File: src/rtl/inst_loader_if.sv
// Byte-stream input and instruction-memory write bus of the bootloader.
// slave = the loader itself, master = the byte source / memory side.
interface inst_loader_if;
   logic [7:0]  in_data;
   logic        in_valid;
   logic        in_ready;
   logic        imem_we;
   logic [31:0] imem_addr;
   logic [31:0] imem_wdata;

   modport slave (
      input  in_data,
      input  in_valid,
      output in_ready,
      output imem_we,
      output imem_addr,
      output imem_wdata
   );

   modport master (
      output in_data,
      output in_valid,
      input  in_ready,
      input  imem_we,
      input  imem_addr,
      input  imem_wdata
   );
endinterface

File: src/rtl/inst_loader.sv
// Bootloader: parses SYNC/LEN/data frames, writes little-endian words to instruction memory, then releases the core.
// Defining LOADER_CHECKSUM_EN adds a trailing 8-bit checksum byte that must bring the data-byte sum to zero.
module inst_loader #(
   parameter int         IMEM_WORDS = 256,
   parameter logic [7:0] SYNC_BYTE  = 8'hA5
) (
   input  logic         clk,
   input  logic         rst_n,
   inst_loader_if.slave bus,
   output logic         cpu_run,
   output logic         busy,
   output logic         error
);

   localparam logic [15:0] MAX_WORDS = 16'(IMEM_WORDS);

   typedef enum logic [2:0] {
      IDLE,
      LEN0,
      LEN1,
      DATA,
`ifdef LOADER_CHECKSUM_EN
      CSUM,
`endif
      DONE,
      ERROR
   } state_t;

`ifdef LOADER_CHECKSUM_EN
   localparam state_t END_STATE = CSUM;
`else
   localparam state_t END_STATE = DONE;
`endif

   state_t      state;
   state_t      state_next;
   logic [7:0]  len_lo;
   logic [15:0] len;
   logic [15:0] len_rx;
   logic [15:0] word_idx;
   logic [1:0]  byte_idx;
   logic [23:0] shift;
   logic        fire;
   logic        is_sync;
   logic        word_done;
   logic        last_word;

   assign bus.in_ready = 1'b1;
   assign fire         = bus.in_valid;
   assign is_sync      = (bus.in_data == SYNC_BYTE);
   assign len_rx       = {bus.in_data, len_lo};
   assign word_done    = (byte_idx == 2'd3);
   assign last_word    = (word_idx == len - 16'd1);

`ifdef LOADER_CHECKSUM_EN
   logic [7:0] sum;
   logic [7:0] sum_check;
   assign sum_check = sum + bus.in_data;
`endif

   always_ff @(posedge clk or negedge rst_n) begin
      if (!rst_n) begin
         state <= IDLE;
      end else begin
         state <= state_next;
      end
   end

   // Status outputs decode straight from the registered state, so they change one cycle after the deciding byte.
   always_comb begin
      state_next = state;
      cpu_run    = 1'b0;
      busy       = 1'b0;
      error      = 1'b0;
      case (state)
         IDLE: begin
            if (fire && is_sync) state_next = LEN0;
         end
         LEN0: begin
            busy = 1'b1;
            if (fire) state_next = LEN1;
         end
         LEN1: begin
            busy = 1'b1;
            if (fire) begin
               if (len_rx == 16'd0)          state_next = END_STATE;
               else if (len_rx > MAX_WORDS)  state_next = ERROR;
               else                          state_next = DATA;
            end
         end
         DATA: begin
            busy = 1'b1;
            if (fire && word_done && last_word) state_next = END_STATE;
         end
`ifdef LOADER_CHECKSUM_EN
         CSUM: begin
            busy = 1'b1;
            if (fire) state_next = (sum_check == 8'h00) ? DONE : ERROR;
         end
`endif
         DONE: begin
            cpu_run = 1'b1;
            if (fire && is_sync) state_next = LEN0;
         end
         ERROR: begin
            error = 1'b1;
            if (fire && is_sync) state_next = LEN0;
         end
         default: state_next = IDLE;
      endcase
   end

   // The 4th byte bypasses the shift register so the write is registered on the same edge that accepts it.
   always_ff @(posedge clk or negedge rst_n) begin
      if (!rst_n) begin
         bus.imem_we    <= 1'b0;
         bus.imem_addr  <= 32'd0;
         bus.imem_wdata <= 32'd0;
         len_lo         <= 8'd0;
         len            <= 16'd0;
         word_idx       <= 16'd0;
         byte_idx       <= 2'd0;
         shift          <= 24'd0;
`ifdef LOADER_CHECKSUM_EN
         sum            <= 8'd0;
`endif
      end else begin
         bus.imem_we <= 1'b0;
         if (fire) begin
            case (state)
               IDLE, DONE, ERROR: begin
                  if (is_sync) begin
                     word_idx <= 16'd0;
                     byte_idx <= 2'd0;
`ifdef LOADER_CHECKSUM_EN
                     sum      <= 8'd0;
`endif
                  end
               end
               LEN0: len_lo <= bus.in_data;
               LEN1: begin
                  len      <= len_rx;
                  word_idx <= 16'd0;
                  byte_idx <= 2'd0;
               end
               DATA: begin
                  byte_idx <= byte_idx + 2'd1;
`ifdef LOADER_CHECKSUM_EN
                  sum      <= sum + bus.in_data;
`endif
                  case (byte_idx)
                     2'd0: shift[7:0]   <= bus.in_data;
                     2'd1: shift[15:8]  <= bus.in_data;
                     2'd2: shift[23:16] <= bus.in_data;
                     default: begin
                        bus.imem_we    <= 1'b1;
                        bus.imem_addr  <= {14'd0, word_idx, 2'b00};
                        bus.imem_wdata <= {bus.in_data, shift};
                        word_idx       <= word_idx + 16'd1;
                     end
                  endcase
               end
               default: ;
            endcase
         end
      end
   end

endmodule

File: src/flat_wrapper.sv
// flat-port wrapper written by rule: the top's interface ports become plain ports
module inst_loader_flat 
#(
   parameter int         IMEM_WORDS = 256,
   parameter logic [7:0] SYNC_BYTE  = 8'hA5
)
  (clk, rst_n, cpu_run, busy, error, bus_in_data, bus_in_valid, bus_in_ready, bus_imem_we, bus_imem_addr, bus_imem_wdata);
  inst_loader_if bus_i ();
  input  logic clk;
  input  logic rst_n;
  output logic cpu_run;
  output logic busy;
  output logic error;
  input wire logic [$bits(bus_i.in_data)-1:0] bus_in_data;
  input wire logic [$bits(bus_i.in_valid)-1:0] bus_in_valid;
  output wire logic [$bits(bus_i.in_ready)-1:0] bus_in_ready;
  output wire logic [$bits(bus_i.imem_we)-1:0] bus_imem_we;
  output wire logic [$bits(bus_i.imem_addr)-1:0] bus_imem_addr;
  output wire logic [$bits(bus_i.imem_wdata)-1:0] bus_imem_wdata;
  assign bus_i.in_data = bus_in_data;
  assign bus_i.in_valid = bus_in_valid;
  assign bus_in_ready = bus_i.in_ready;
  assign bus_imem_we = bus_i.imem_we;
  assign bus_imem_addr = bus_i.imem_addr;
  assign bus_imem_wdata = bus_i.imem_wdata;
  inst_loader #(.IMEM_WORDS(IMEM_WORDS), .SYNC_BYTE(SYNC_BYTE)) u_core (.clk(clk), .rst_n(rst_n), .bus(bus_i), .cpu_run(cpu_run), .busy(busy), .error(error));
endmodule
File: config.mk
export PLATFORM = asap7
export DESIGN_NAME = inst_loader_flat
export DESIGN_NICKNAME = d
export VERILOG_FILES = /design/src/rtl/inst_loader_if.sv /design/src/rtl/inst_loader.sv /design/src/flat_wrapper.sv
export SDC_FILE = /design/constraint.sdc
export NUM_CORES = 1
export LEC_CHECK = 0
export BUFFER_PORTS_ARGS = -buffer_cell BUFx3_ASAP7_75t_R
export CORE_MARGIN = 1.2
export CORE_UTILIZATION = 50
export CORNER = TC
export CTS_CLUSTER_DIAMETER = 5
export DETAILED_ROUTE_END_ITERATION = 16
export GPL_TIMING_DRIVEN = 0
export PLACE_DENSITY = 0.73
export SYNTH_ARGS = -nofsm -noshare
export SYNTH_HDL_FRONTEND = slang
export SYNTH_SLANG_ARGS = --single-unit
File: constraint.sdc
# times in ps, capacitances in fF
create_clock -name clk -period 490 [get_ports clk]
set_input_delay 24.5 -clock clk [delete_from_list [all_inputs] [get_ports clk]]
set_output_delay 24.5 -clock clk [all_outputs]
set_load 0.5 [all_outputs]
### Word level (Yosys, flattened, before mapping)

Cells that the tools add are included.

* register bits: 118
* logic and storage cells: 69

* equality and inequality tests: 16
* reduce and logical (&&, ||, !) cells: 19
* $add $sub $neg: 3
* $lt $le $gt $ge: 1
* bitwise operators: 1
* mux-type cells: 18

Operators by type and width (number)
* $pmux 16 s3: 1
* $mux 16: 2
* $mux 3: 6
* $add 16x1->16 const B: 1
* $eq 16x16->1: 1
* $gt 16x9->1 const B: 1
* $logic_not 16->1: 1
* $sub 16x1->16 const B: 1
* $reduce_and 3->1: 5
* $pmux 3 s4: 1
* $reduce_or 3->1: 3
* $eq 8x8->1 const B: 1
* $reduce_and 4->1: 2
* $eq 3x2->1 const B: 2
* $eq 3x3->1 const B: 2
* $mux 1: 6
* $ne 2x1->1 const B: 3
* $ne 2x2->1 const B: 3
* $pmux 2 s3: 1
* $eq 2x2->1 const B: 2
* $reduce_and 2->1: 2
* $eq 3x1->1 const B: 1
* $logic_and 1x1->1: 3
* $logic_not 3->1: 1
* other kinds (6): 6

### Logic depth before layout (Yosys ltp)

Gate-level depths: netlist (run 1).

* word-level depth: 5
* gate-level depth with buffers: 10
* gate-level depth less buffers: 7

### Least setup slack after synthesis (run 1)

No wires, ideal clock.

* kind: flip-flop to flip-flop
* start point: register u_core.state[0]
* end point: register u_core.word_idx[10]
* setup slack: 133.2 ps
* period minus slack after synthesis: 356.8 ps
* setup time: 19.9 ps
* arrival time: 336.9 ps
* buffers on the path: 2
* cell stages (with the launch flop): 10
* path through: DFFASRHQNx1 INVx2 AND3x1 BUFx2 AO221x1 BUFx3 OR3x1 OR4x1 NAND2x1 AND3x2

* longest elaborated chain between the ends: 4
* elaborated cells on any way between the ends: 11
* classes of those cells: eq/ne (6); mux (1); reduce/logical (4)

RTL lines
* start, declared: RTL line inst_loader.sv:35 `state_t state;`
* start signal, assigned: RTL line inst_loader.sv:65 `state <= state_next;`
* $eq 3x3->1 / $logic_not 3->1 (equally long branches): RTL line inst_loader.sv:130 `case (state)`
* $reduce_or 3->1 (no source line)
* $ne 2x1->1 (no source line) / $reduce_bool 3->1 (equally long branches)
* $reduce_and 4->1 (no source line)
* end signal, assigned: RTL line inst_loader.sv:159 `word_idx <= word_idx + 16'd1;`
* end, declared: RTL line inst_loader.sv:40 `logic [15:0] word_idx;`

Parallel ways exist; a longest one is shown, timed or not.
A chain may end at the register's enable or synchronous reset.

### Worst setup path after layout (run 1)

* start point: register u_core.state[0]
* end point: register u_core.bus.imem_wdata[31] (netlist name)

* longest elaborated chain between the ends: 2

RTL lines (RTL line)
* $eq 3x2->1: inst_loader.sv:130
* $reduce_and 3->1 (no source line)

Every way passes these cells.

==> results of run 1 <==
## layer usage
metal | part of all wire | global-route usage | vias up
M5 | 0.024 | 0.02544 | 0
M7 | 0 | 0 | -
M4 | 0.11 | 0.02444 | 57
M3 | 0.50 | 0.1780 | 355
M2 | 0.37 | 0.2042 | 3282
M1 | - | - | 2292
M6 | 0 | 0 | 0
## Yosys cell counts (2+ instances only)
master,n
AND2x2,19
AND3x1,17
AND4x1,9
AND5x1,5
AO21x1,46
AO31x2,3
AOI21x1,5
BUFx2,42
BUFx3,3
DFFASRHQNx1,118
INVx1,76
NAND2x1,83
NAND3x1,3
NOR2x1,27
NOR3x1,2
OA21x2,77
OA31x2,2
OAI21x1,5
OAI22x1,2
OR2x2,7
OR3x1,11
OR4x1,8
OR5x1,2
XNOR2x2,13
XOR2x2,7
## critical path: cells and delay by family (launching register included)
| family | cells | cell delay, ps |
|---|---|---|
| flip-flops | 1 | 84 |
| AND/OR/NAND/NOR | 4 | 102 |
| buffers and inverters | 5 | 159 |
| AO/OA/AOI/OAI | 1 | 17 |
## worst min path at each step
stage              startpoint                                     to  slack [ps]  depth (start not counted)
6_report       bus_in_data[7]  u_core.bus.imem_wdata[31]$_DFFE_PN0P_           4                          4
5_1_grt        bus_in_data[7]  u_core.bus.imem_wdata[31]$_DFFE_PN0P_           2                          4
2_1_floorplan           rst_n   u_core.bus.imem_addr[10]$_DFFE_PN0P_           3                          0
3_5_place_dp            rst_n  u_core.bus.imem_wdata[20]$_DFFE_PN0P_          45                          2
3_3_place_gp   bus_in_data[6]           u_core.len_lo[6]$_DFFE_PN0P_          60                          2
4_1_cts        bus_in_data[2]  u_core.bus.imem_wdata[26]$_DFFE_PN0P_        0.02                          4
## layout by cell type, fill, tap and decap left out, types with 2 or more instances in the layout
cell / Yosys / routed
NOR3x1: 2 / 2
AND2x2: 19 / 19
AO21x1: 46 / 46
BUFx10: 0 / 20
BUFx3: 3 / 63
BUFx4: 1 / 2
OAI22x1: 2 / 2
OR3x1: 11 / 11
TIELOx1: 1 / 16
AND3x1: 17 / 17
OR2x2: 7 / 7
OA21x2: 77 / 77
DFFASRHQNx1: 118 / 118
OAI21x1: 5 / 5
NAND3x1: 3 / 3
AO31x2: 3 / 3
INVx3: 0 / 3
INVx4: 1 / 3
OR4x1: 8 / 8
NOR2x1: 27 / 27
BUFx16f: 0 / 2
BUFx8: 0 / 3
TIEHIx1: 1 / 119
OA31x2: 2 / 2
NAND2x1: 83 / 83
INVx1: 76 / 76
AND4x1: 9 / 9
BUFx2: 42 / 71
XNOR2x2: 13 / 13
AOI21x1: 5 / 5
OR5x1: 2 / 2
AND5x1: 5 / 5
XOR2x2: 7 / 7
## power by group through the flow
stage	logic, mW	registers (mW)	clock network (mW)
6_report	0.529	0.510	0.319
5_1_grt	0.557	0.517	0.329
4_1_cts	0.531	0.510	0.321
3_5_place_dp	0.524	0.515	0
3_3_place_gp	0.515	0.514	0
2_1_floorplan	0.397	0.502	0
## state kept, by name, indices dropped and copies added, names as in the netlist
| register | count |
|---|---|
| u_core.bus.imem_wdata | 32 |
| u_core.shift | 24 |
| u_core.bus.imem_addr | 16 |
| u_core.len | 16 |
| u_core.word_idx | 16 |
| u_core.len_lo | 8 |
| u_core.state | 3 |
| u_core.byte_idx | 2 |
| u_core.bus.imem_we | 1 |
## cells by family (layout without fill, tap and decap cells)
logic type / Yosys count / count (layout) / synth area share
buffers and inverters: 125 / 246 / 0.07993
flip-flops: 118 / 118 / 0.5077
XOR/XNOR: 20 / 20 / 0.03641
AO/OA/AOI/OAI: 145 / 145 / 0.1729
AND/OR/NAND/NOR: 194 / 194 / 0.2021
other: 2 / 135 / 0.0009929
## per-stage QoR
stage / setup slack [ps] / instance area, µm²
3_3_place_gp: 110.1 / 102.0
3_5_place_dp: 107.3 / 103.1
6_report: 100.9 / 110.3
5_1_grt: 92.38 / 110.3
4_1_cts: 105.2 / 110.2
2_1_floorplan: 133.2 / 93.92
## area by class of cell
cell class / instances / share of cell area
sequential: 118 / 0.4057
tap: 96 / 0.02539
multi-input combinational: 359 / 0.3287
clock inverter: 5 / 0.003570
tie: 135 / 0.05355
inverter: 78 / 0.03147
clock buffer: 26 / 0.04403
buffer: 47 / 0.03239
timing repair buffer: 90 / 0.07523
==> impl_metrics.tcl, run 1 <==
set metrics [dict create \
    period_share 0.7941 \
    htreeDepth 4 \
    cts_buffers 17 \
    ys_top_cells_by_area "DFFASRHQNx1 51%, OA21x2 8.9%, NAND2x1 8.2%, AO21x1 4.6%, INVx1 3.8%" \
    place_congestion 0.5633 \
    cp.arrival_ps 451 \
    drive_gt1_frac 0.3520 \
    rr_worst_depth 10 \
    start_util 0.5139 \
    fp.dieH_um 15.67 \
    cts_resized 0 \
    core_um2 171.5 \
    multi_input_area_um2 36.25 \
    hpwl_um 1273 \
    crit_path_end "u_core.bus.imem_wdata[31]$_DFFE_PN0P_" \
    crit_slowest_cell "DFFASRHQNx1" \
    tightest_slew_ps 197.6 \
    cp.required_ps 552 \
    ys_seq_area_frac 0.5077 \
    intPower_uw 928.5 \
    cts_sinks 118 \
    crit_path_start_kind "flip-flop" \
    rrSetupSlack_ps 101 \
    p_per_area_nw_per_um2 12320 \
    clock_path_buffers 2 \
    seqCellArea_um2 44.73 \
    cap_violations 0 \
    critPathMostFrequentCell "BUFx2" \
    max_stage_delay_ps 84 \
    io_pins 80 \
    port-buffer-count 60 \
    placed_cells 896 \
    slew_headroom 0.3824 \
    power_frac_clock 0.235 \
    syn-cell-area_um2 88.11 \
    leakagePower_nw 84.52 \
    skew_ps 5.280 \
    synth-main-ff-cell "DFFASRHQNx1" \
    finalNonFillerCells 954 \
    tns_ps 0 \
    ir_drop_v 0.003380 \
    cp-end-kind "flip-flop" \
    max_freq_ghz 2.570 \
    crit_start "u_core.state[0]$_DFFE_PN0P_" \
    crit_type "reg -> reg" \
    fill_cells 905 \
    wl_m3_um 857 \
    hold_viol 0 \
    insertion_delay_ps 83 \
    final-max-slew-violation-count 0 \
    r2r_end "u_core.bus.imem_wdata[31]$_DFFE_PN0P_" \
    combPwrFrac 0.390 \
    num_antenna_cells 0 \
    sequentialPowerShare 0.376 \
    synth_area_per_cell_um2 0.1459 \
    routedWlPerCell_um 1.804 \
    final.min_clock_period_ps 389.1 \
    grt_overflow 0 \
    critPathMaxFanout 10 \
    setup_viol 0 \
    synth_seq_cells 118 \
    rows 48 \
    status "finished clean" \
    cts_tree "built" \
    yosys_warnings 1 \
    synth_area_leader_cell "DFFASRHQNx1" \
    drt_wl_total_um 1721 \
    dr.pass1.iters 3 \
    hold_class "in -> reg" \
    syn2layout_area_growth_pct 25.15 \
    via_count 5986 \
    rsz0062_at_grt "no" \
    fin_util 0.6431 \
    dieArea_um2 245.7 \
    grt_use_total 0.08825 \
    ys_types 37 \
    synthCells 604 \
    wl_m4_um 181 \
    power_switching_uw 429.5 \
    fp.dieW_um 15.67 \
    synth_top_area_frac 0.5077 \
    grt_first_pass_wirelength_um 2767 \
    vias_per_cell 6.275 \
    clk_pin_slew_ps 13 \
    ys_async_sr_fraction 1.000 \
    path_cells "INVx2 -> AND3x1 -> BUFx2 -> NAND2x1 -> OR2x2 -> BUFx2 -> INVx4 -> BUFx2 -> AND2x2 -> AO21x1" \
    grt_max_degree 47 \
    hold_slack_ps 4.411 \
    cts_root_buffer "BUFx4" \
    grt_pass1_vias 5599 \
    cts_setup_buffers 0 \
    switching_share 0.3163 \
    power_mw 1.358 \
    finalNetCount 857 \
    ant_nets 0 \
    cts_hold_buf 26 \
    remaining_drc_errors 0 \
    wl_m2_um 640 \
    r2r_start "u_core.state[0]$_DFFE_PN0P_" \
    drtIter0Drc 124 \
]
No activity file was read; power rests on OpenSTA's default activity.
==> inputs of run 2 (changes only) <==
Clock period 490 ps to 370 ps, I/O delays scaled along.
==> impl_metrics.tcl, run 2 (same netlist as run 1, synthesis figures left out) <==
set metrics [dict create \
    dr.pass1.iters 3 \
    wl_m4_um 171 \
    cp_top_family "simple AND/OR/NAND/NOR gates" \
    final-max-slew-violation-count 0 \
    final_cell_mix "119 x TIEHIx1, 118 x DFFASRHQNx1, 83 x NAND2x1, 77 x OA21x2, 75 x INVx1" \
    cts_sinks 118 \
    hpwl_um 1273 \
    rr_worst_depth 8 \
    setup_viol 0 \
    rsz0062_at_grt "yes" \
    max_stage_delay_ps 69 \
    top_regs "u_core.bus.imem_wdata: 32 flops, u_core.shift: 24 flops" \
    grt_max_degree 47 \
    cp.required_ps 444 \
    core_um2 171.5 \
    place_area_um2 103.1 \
    status "finished clean" \
    combPwrFrac 0.399 \
    largest_register "u_core.bus.imem_wdata" \
    crit_type "reg -> reg" \
    via_count 5985 \
    drive_gt1_frac 0.3588 \
    power_frac_clock 0.232 \
    largest_reg_flops 32 \
    crit_slowest_cell "DFFASRHQNx1" \
    intPower_mw 1.240 \
    insertion_delay_ps 83 \
    power_mw 1.813 \
    ir_drop_v 0.004474 \
    drt_wl_total_um 1742 \
    cp.arrival_ps 442 \
    cap_violations 0 \
    rows 48 \
    finalInstanceArea_um2 110.9 \
    sequentialPowerShare 0.369 \
    io_pins 80 \
    remaining_drc_errors 0 \
    num_antenna_cells 0 \
    start_util 0.5139 \
    crit_path_start_kind "flip-flop" \
    path_cells "AND4x1 -> BUFx3 -> AND3x1 -> XNOR2x2 -> OA22x2 -> OR5x1 -> OA21x2 -> OA31x2" \
    drtIter0Drc 107 \
    tightest_slew_ps 197.3 \
    vias_per_cell 6.234 \
    finalNetCount 863 \
    layout_commonest_cell "TIEHIx1" \
    grt_overflow 0 \
    hold_class "in -> reg" \
    grt_first_pass_wirelength_um 2787 \
    cp.depth 8 \
    clk_pin_slew_ps 14 \
    whs_path_depth 4 \
    leakagePower_nw 85.83 \
    slew_headroom 0.3836 \
    fp.dieH_um 15.67 \
    routedWlPerCell_um 1.815 \
    dieArea_um2 245.7 \
    clock_path_buffers 2 \
    cp-end-kind "flip-flop" \
    cts_tree "built" \
    port-buffer-count 60 \
    syn2layout_area_growth_pct 25.86 \
    cts_buffers 17 \
    place_congestion 0.5633 \
    max_freq_ghz 2.714 \
    finalNonFillerCells 960 \
    htreeDepth 4 \
    critPathMaxFanout 10 \
    path_buf_inv 1 \
    grt_pass1_vias 5627 \
    hold_viol 0 \
    cts_root_buffer "BUFx4" \
    ant_nets 0 \
    wl_m3_um 866 \
    switching_share 0.3161 \
    placed_cells 896 \
    p_per_area_nw_per_um2 16350 \
    grt_use_total 0.08893 \
    wl_m2_um 659 \
    final.min_clock_period_ps 368.4 \
    fp.dieW_um 15.67 \
    period_share 0.9957 \
    power_switching_uw 573.1 \
    skew_ps 5.086 \
]
==> run 2: cell count changes in the layout (fill, tap and decap cells not counted), sizes merged <==
| cell | change |
|---|---|
| BUF | +6 |
==> run 2: area by class of cell <==
| cell class | instances | area [µm²] |
|---|---|---|
| Fill cell | 902 | 60.57 |
| Sequential cell | 118 | 44.73 |
| Multi-Input combinational cell | 359 | 36.26 |
| Timing Repair Buffer | 96 | 8.850 |
| Tie cell | 135 | 5.905 |
| Clock buffer | 26 | 4.855 |
| Buffer | 47 | 3.616 |
| Inverter | 78 | 3.485 |
| Tap cell | 96 | 2.799 |
| Clock inverter | 5 | 0.3937 |
==> run 2: per-stage QoR <==
stage	util	setup slack [ps]	TNS, ps	hold slack, ps
after detailed placement	0.6010	-12.72	-133.1	38.74
final	0.6468	1.606	0	6.699
after floorplan	-	13.17	0	-2.663
after CTS	0.6438	2.296	0	4.210
after global routing	0.6468	-0.6642	-0.6642	4.692
after global placement	0.5947	-9.924	-65.12	53.52
==> run 2: path summary, 6_finish.rpt <==
kind | startpoint | end | slack, ps
setup / recovery | u_core.len[3]$_DFFE_PN0P_ | u_core.state[0]$_DFFE_PN0P_ | 2
hold / removal | bus_in_data[6] | u_core.len_lo[6]$_DFFE_PN0P_ | 7
setup reg to reg | u_core.len[3]$_DFFE_PN0P_ | u_core.state[0]$_DFFE_PN0P_ | 2
hold reg to reg | u_core.shift[11]$_DFFE_PN0P_ | u_core.bus.imem_wdata[11]$_DFFE_PN0P_ | 68
max in group asynchronous | rst_n | u_core.bus.imem_addr[10]$_DFFE_PN0P_ | 258
min in group asynchronous | rst_n | u_core.shift[20]$_DFFE_PN0P_ | 16
==> run 2: power groups by stage <==
stage,sequential (mW),combinational (mW),clock [mW]
2_1_floorplan,0.665,0.526,0
3_3_place_gp,0.680,0.682,0
3_5_place_dp,0.682,0.695,0
4_1_cts,0.670,0.717,0.425
5_1_grt,0.677,0.760,0.436
6_report,0.668,0.724,0.422
==> run 2: worst register-to-register path, delay by kind of cell, from the launching register on <==
| kind | cells | stage delay (ps) |
|---|---|---|
| compound gates | 3 | 86 |
| xor+xnor | 1 | 37 |
| buf+inv | 1 | 35 |
| flops | 1 | 69 |
| simple gates | 3 | 135 |
==> run 2: per-layer routing <==
metal  vias to the layer above  track usage  share of wire
M3                         323       0.1790           0.50
M6                           0            0              0
M1                        2304            -              -
M5                           0      0.02577          0.025
M7                           -            0              0
M4                          57      0.02428          0.098
M2                        3301       0.2064           0.38
==> run 2: what timing repair did <==
action / CTS / global route
hold buffers: 25 / 0
endpoints found under the setup margin: 42 / 21
resized for setup: 0 / 5
endpoints found under the hold margin: 130 / 0
setup buffers: 3 / 5
==> inputs of run 3 (changes only) <==
Settings changed: SETUP_SLACK_MARGIN set to 10.0.
==> impl_metrics.tcl, run 3 (same netlist as run 1, synthesis figures left out) <==
set metrics [dict create \
    status "finished clean" \
    multi_input_area_um2 36.29 \
    via_count 6096 \
    switching_share 0.3155 \
    cts_root_buffer "BUFx4" \
    hold_slack_ps 6.201 \
    start_util 0.5139 \
    crit_slowest_cell "DFFASRHQNx1" \
    largest_register "u_core.bus.imem_wdata" \
    core_um2 171.5 \
    clock_path_buffers 2 \
    place_congestion 0.5633 \
    skew_ps 4.965 \
    cp-end-kind "flip-flop" \
    htreeDepth 4 \
    largest_reg_flops 32 \
    num_antenna_cells 0 \
    insertion_delay_ps 83 \
    final.min_clock_period_ps 356.6 \
    dr.pass1.iters 4 \
    rows 48 \
    crit_start "u_core.len[1]$_DFFE_PN0P_" \
    period_share 0.9637 \
    power_switching_uw 577.1 \
    syn2layout_area_growth_pct 27.04 \
    port-buffer-count 60 \
    drt_wl_total_um 1760 \
    hold_viol 0 \
    tns_ps 0 \
    vias_per_cell 6.285 \
    rsz0062_at_grt "no" \
    critPathMaxFanout 10 \
    hold_class "in -> reg" \
    sequentialPowerShare 0.364 \
    path_buf_inv 1 \
    ir_drop_v 0.004483 \
    drive_gt1_frac 0.3696 \
    place_area_um2 103.1 \
    power_mw 1.829 \
    r2r_start "u_core.len[1]$_DFFE_PN0P_" \
    layout_commonest_cell "TIEHIx1" \
    finalNetCount 873 \
    power_frac_clock 0.231 \
    tightest_slew_ps 197.7 \
    grt_max_degree 47 \
    cap_violations 0 \
    ant_nets 0 \
    fp.dieH_um 15.67 \
    max_stage_delay_ps 62 \
    cts_buffers 17 \
    fill_cells 907 \
    fp.dieW_um 15.67 \
    routedWlPerCell_um 1.814 \
    cp.arrival_ps 430 \
    cts_sinks 118 \
    intPower_mw 1.252 \
    leakagePower_nw 87.82 \
    crit_type "reg -> reg" \
    cp_top_family "simple AND/OR/NAND/NOR gates" \
    clk_pin_slew_ps 14 \
    io_pins 80 \
    path_cells "AND4x2 -> BUFx4f -> AND3x1 -> XNOR2x2 -> OA22x2 -> OR5x1 -> OA21x2 -> OA31x2" \
    grt_first_pass_wirelength_um 2805 \
    cts_tree "built" \
    remaining_drc_errors 0 \
    crit_path_start_kind "flip-flop" \
    hp-start "bus_in_data[6]" \
    final-max-slew-violation-count 0 \
    hpwl_um 1273 \
    dieArea_um2 245.7 \
    cp.required_ps 444 \
    seqCellArea_um2 44.73 \
    grt_use_total 0.08947 \
    slew_headroom 0.3822 \
    final_cell_mix "119 x TIEHIx1, 118 x DFFASRHQNx1, 84 x BUFx3, 83 x NAND2x1, 77 x OA21x2" \
    finalInstanceArea_um2 111.9 \
    grt_pass1_vias 5661 \
    max_freq_ghz 2.805 \
    p_per_area_nw_per_um2 16340 \
    grt_overflow 0 \
    setup_viol 0 \
    top_regs "u_core.bus.imem_wdata: 32 flops, u_core.shift: 24 flops" \
    drtIter0Drc 125 \
    combPwrFrac 0.405 \
]
## run 3: worst register-to-register path, stage by stage, from the launching register on
cell,delay [ps]
DFFASRHQNx1,62
AND4x2,45
BUFx4f,30
AND3x1,33
XNOR2x2,37
OA22x2,26
OR5x1,56
OA21x2,34
OA31x2,26
## run 3: final cells by class
cell class,instances,share of cell area
buffer,47,0.03335
clock buffer,26,0.04338
clock inverter,5,0.003517
inverter,78,0.03126
multi-input combinational,359,0.3242
sequential,118,0.3996
tap,96,0.02501
tie,135,0.05275
timing repair buffer,106,0.08688
## run 3: path summary, 6_finish.rpt
check / to / cells past startpoint / slack (ps)
min: u_core.len_lo[6]$_DFFE_PN0P_ / 4 / 6
max reg2reg: u_core.state[0]$_DFFE_PN0P_ / 8 / 13
max in group asynchronous: u_core.bus.imem_addr[10]$_DFFE_PN0P_ / 6 / 259
min reg2reg: u_core.bus.imem_wdata[11]$_DFFE_PN0P_ / 2 / 67
max: u_core.state[0]$_DFFE_PN0P_ / 8 / 13
min in group asynchronous: u_core.shift[20]$_DFFE_PN0P_ / 6 / 16
## run 3: per-stage QoR
stage                     setup WS, ps  instances    util
final                            13.44        970  0.6528
after global routing             10.40        970  0.6528
after CTS                        10.89        959  0.6463
after detailed placement        -12.72        896  0.6010
after global placement          -9.924        893  0.5947
after floorplan                  13.17        737       -
## run 3: power by group through the flow
stage / registers (mW) / logic, mW / clock network (mW)
after floorplan: 0.665 / 0.526 / 0
after global placement: 0.680 / 0.682 / 0
after detailed placement: 0.682 / 0.695 / 0
after CTS: 0.666 / 0.729 / 0.425
after global routing: 0.676 / 0.778 / 0.436
final: 0.666 / 0.741 / 0.422
## run 3: what timing repair did
action                                  in CTS  in global routing
hold buffers                                25                  0
endpoints found under the setup margin      59                 54
endpoints found under the hold margin      130                  0
gates resized for setup                      5                  7
pin swaps                                    0                  3
setup buffers                                7                 11
## run 3: metal layers
metal / track usage / routed length (µm)
M2: 0.2069 / 658
M3: 0.1802 / 874
M4: 0.02492 / 179
M5: 0.02611 / 47
M6: 0 / 0
M7: 0 / 0
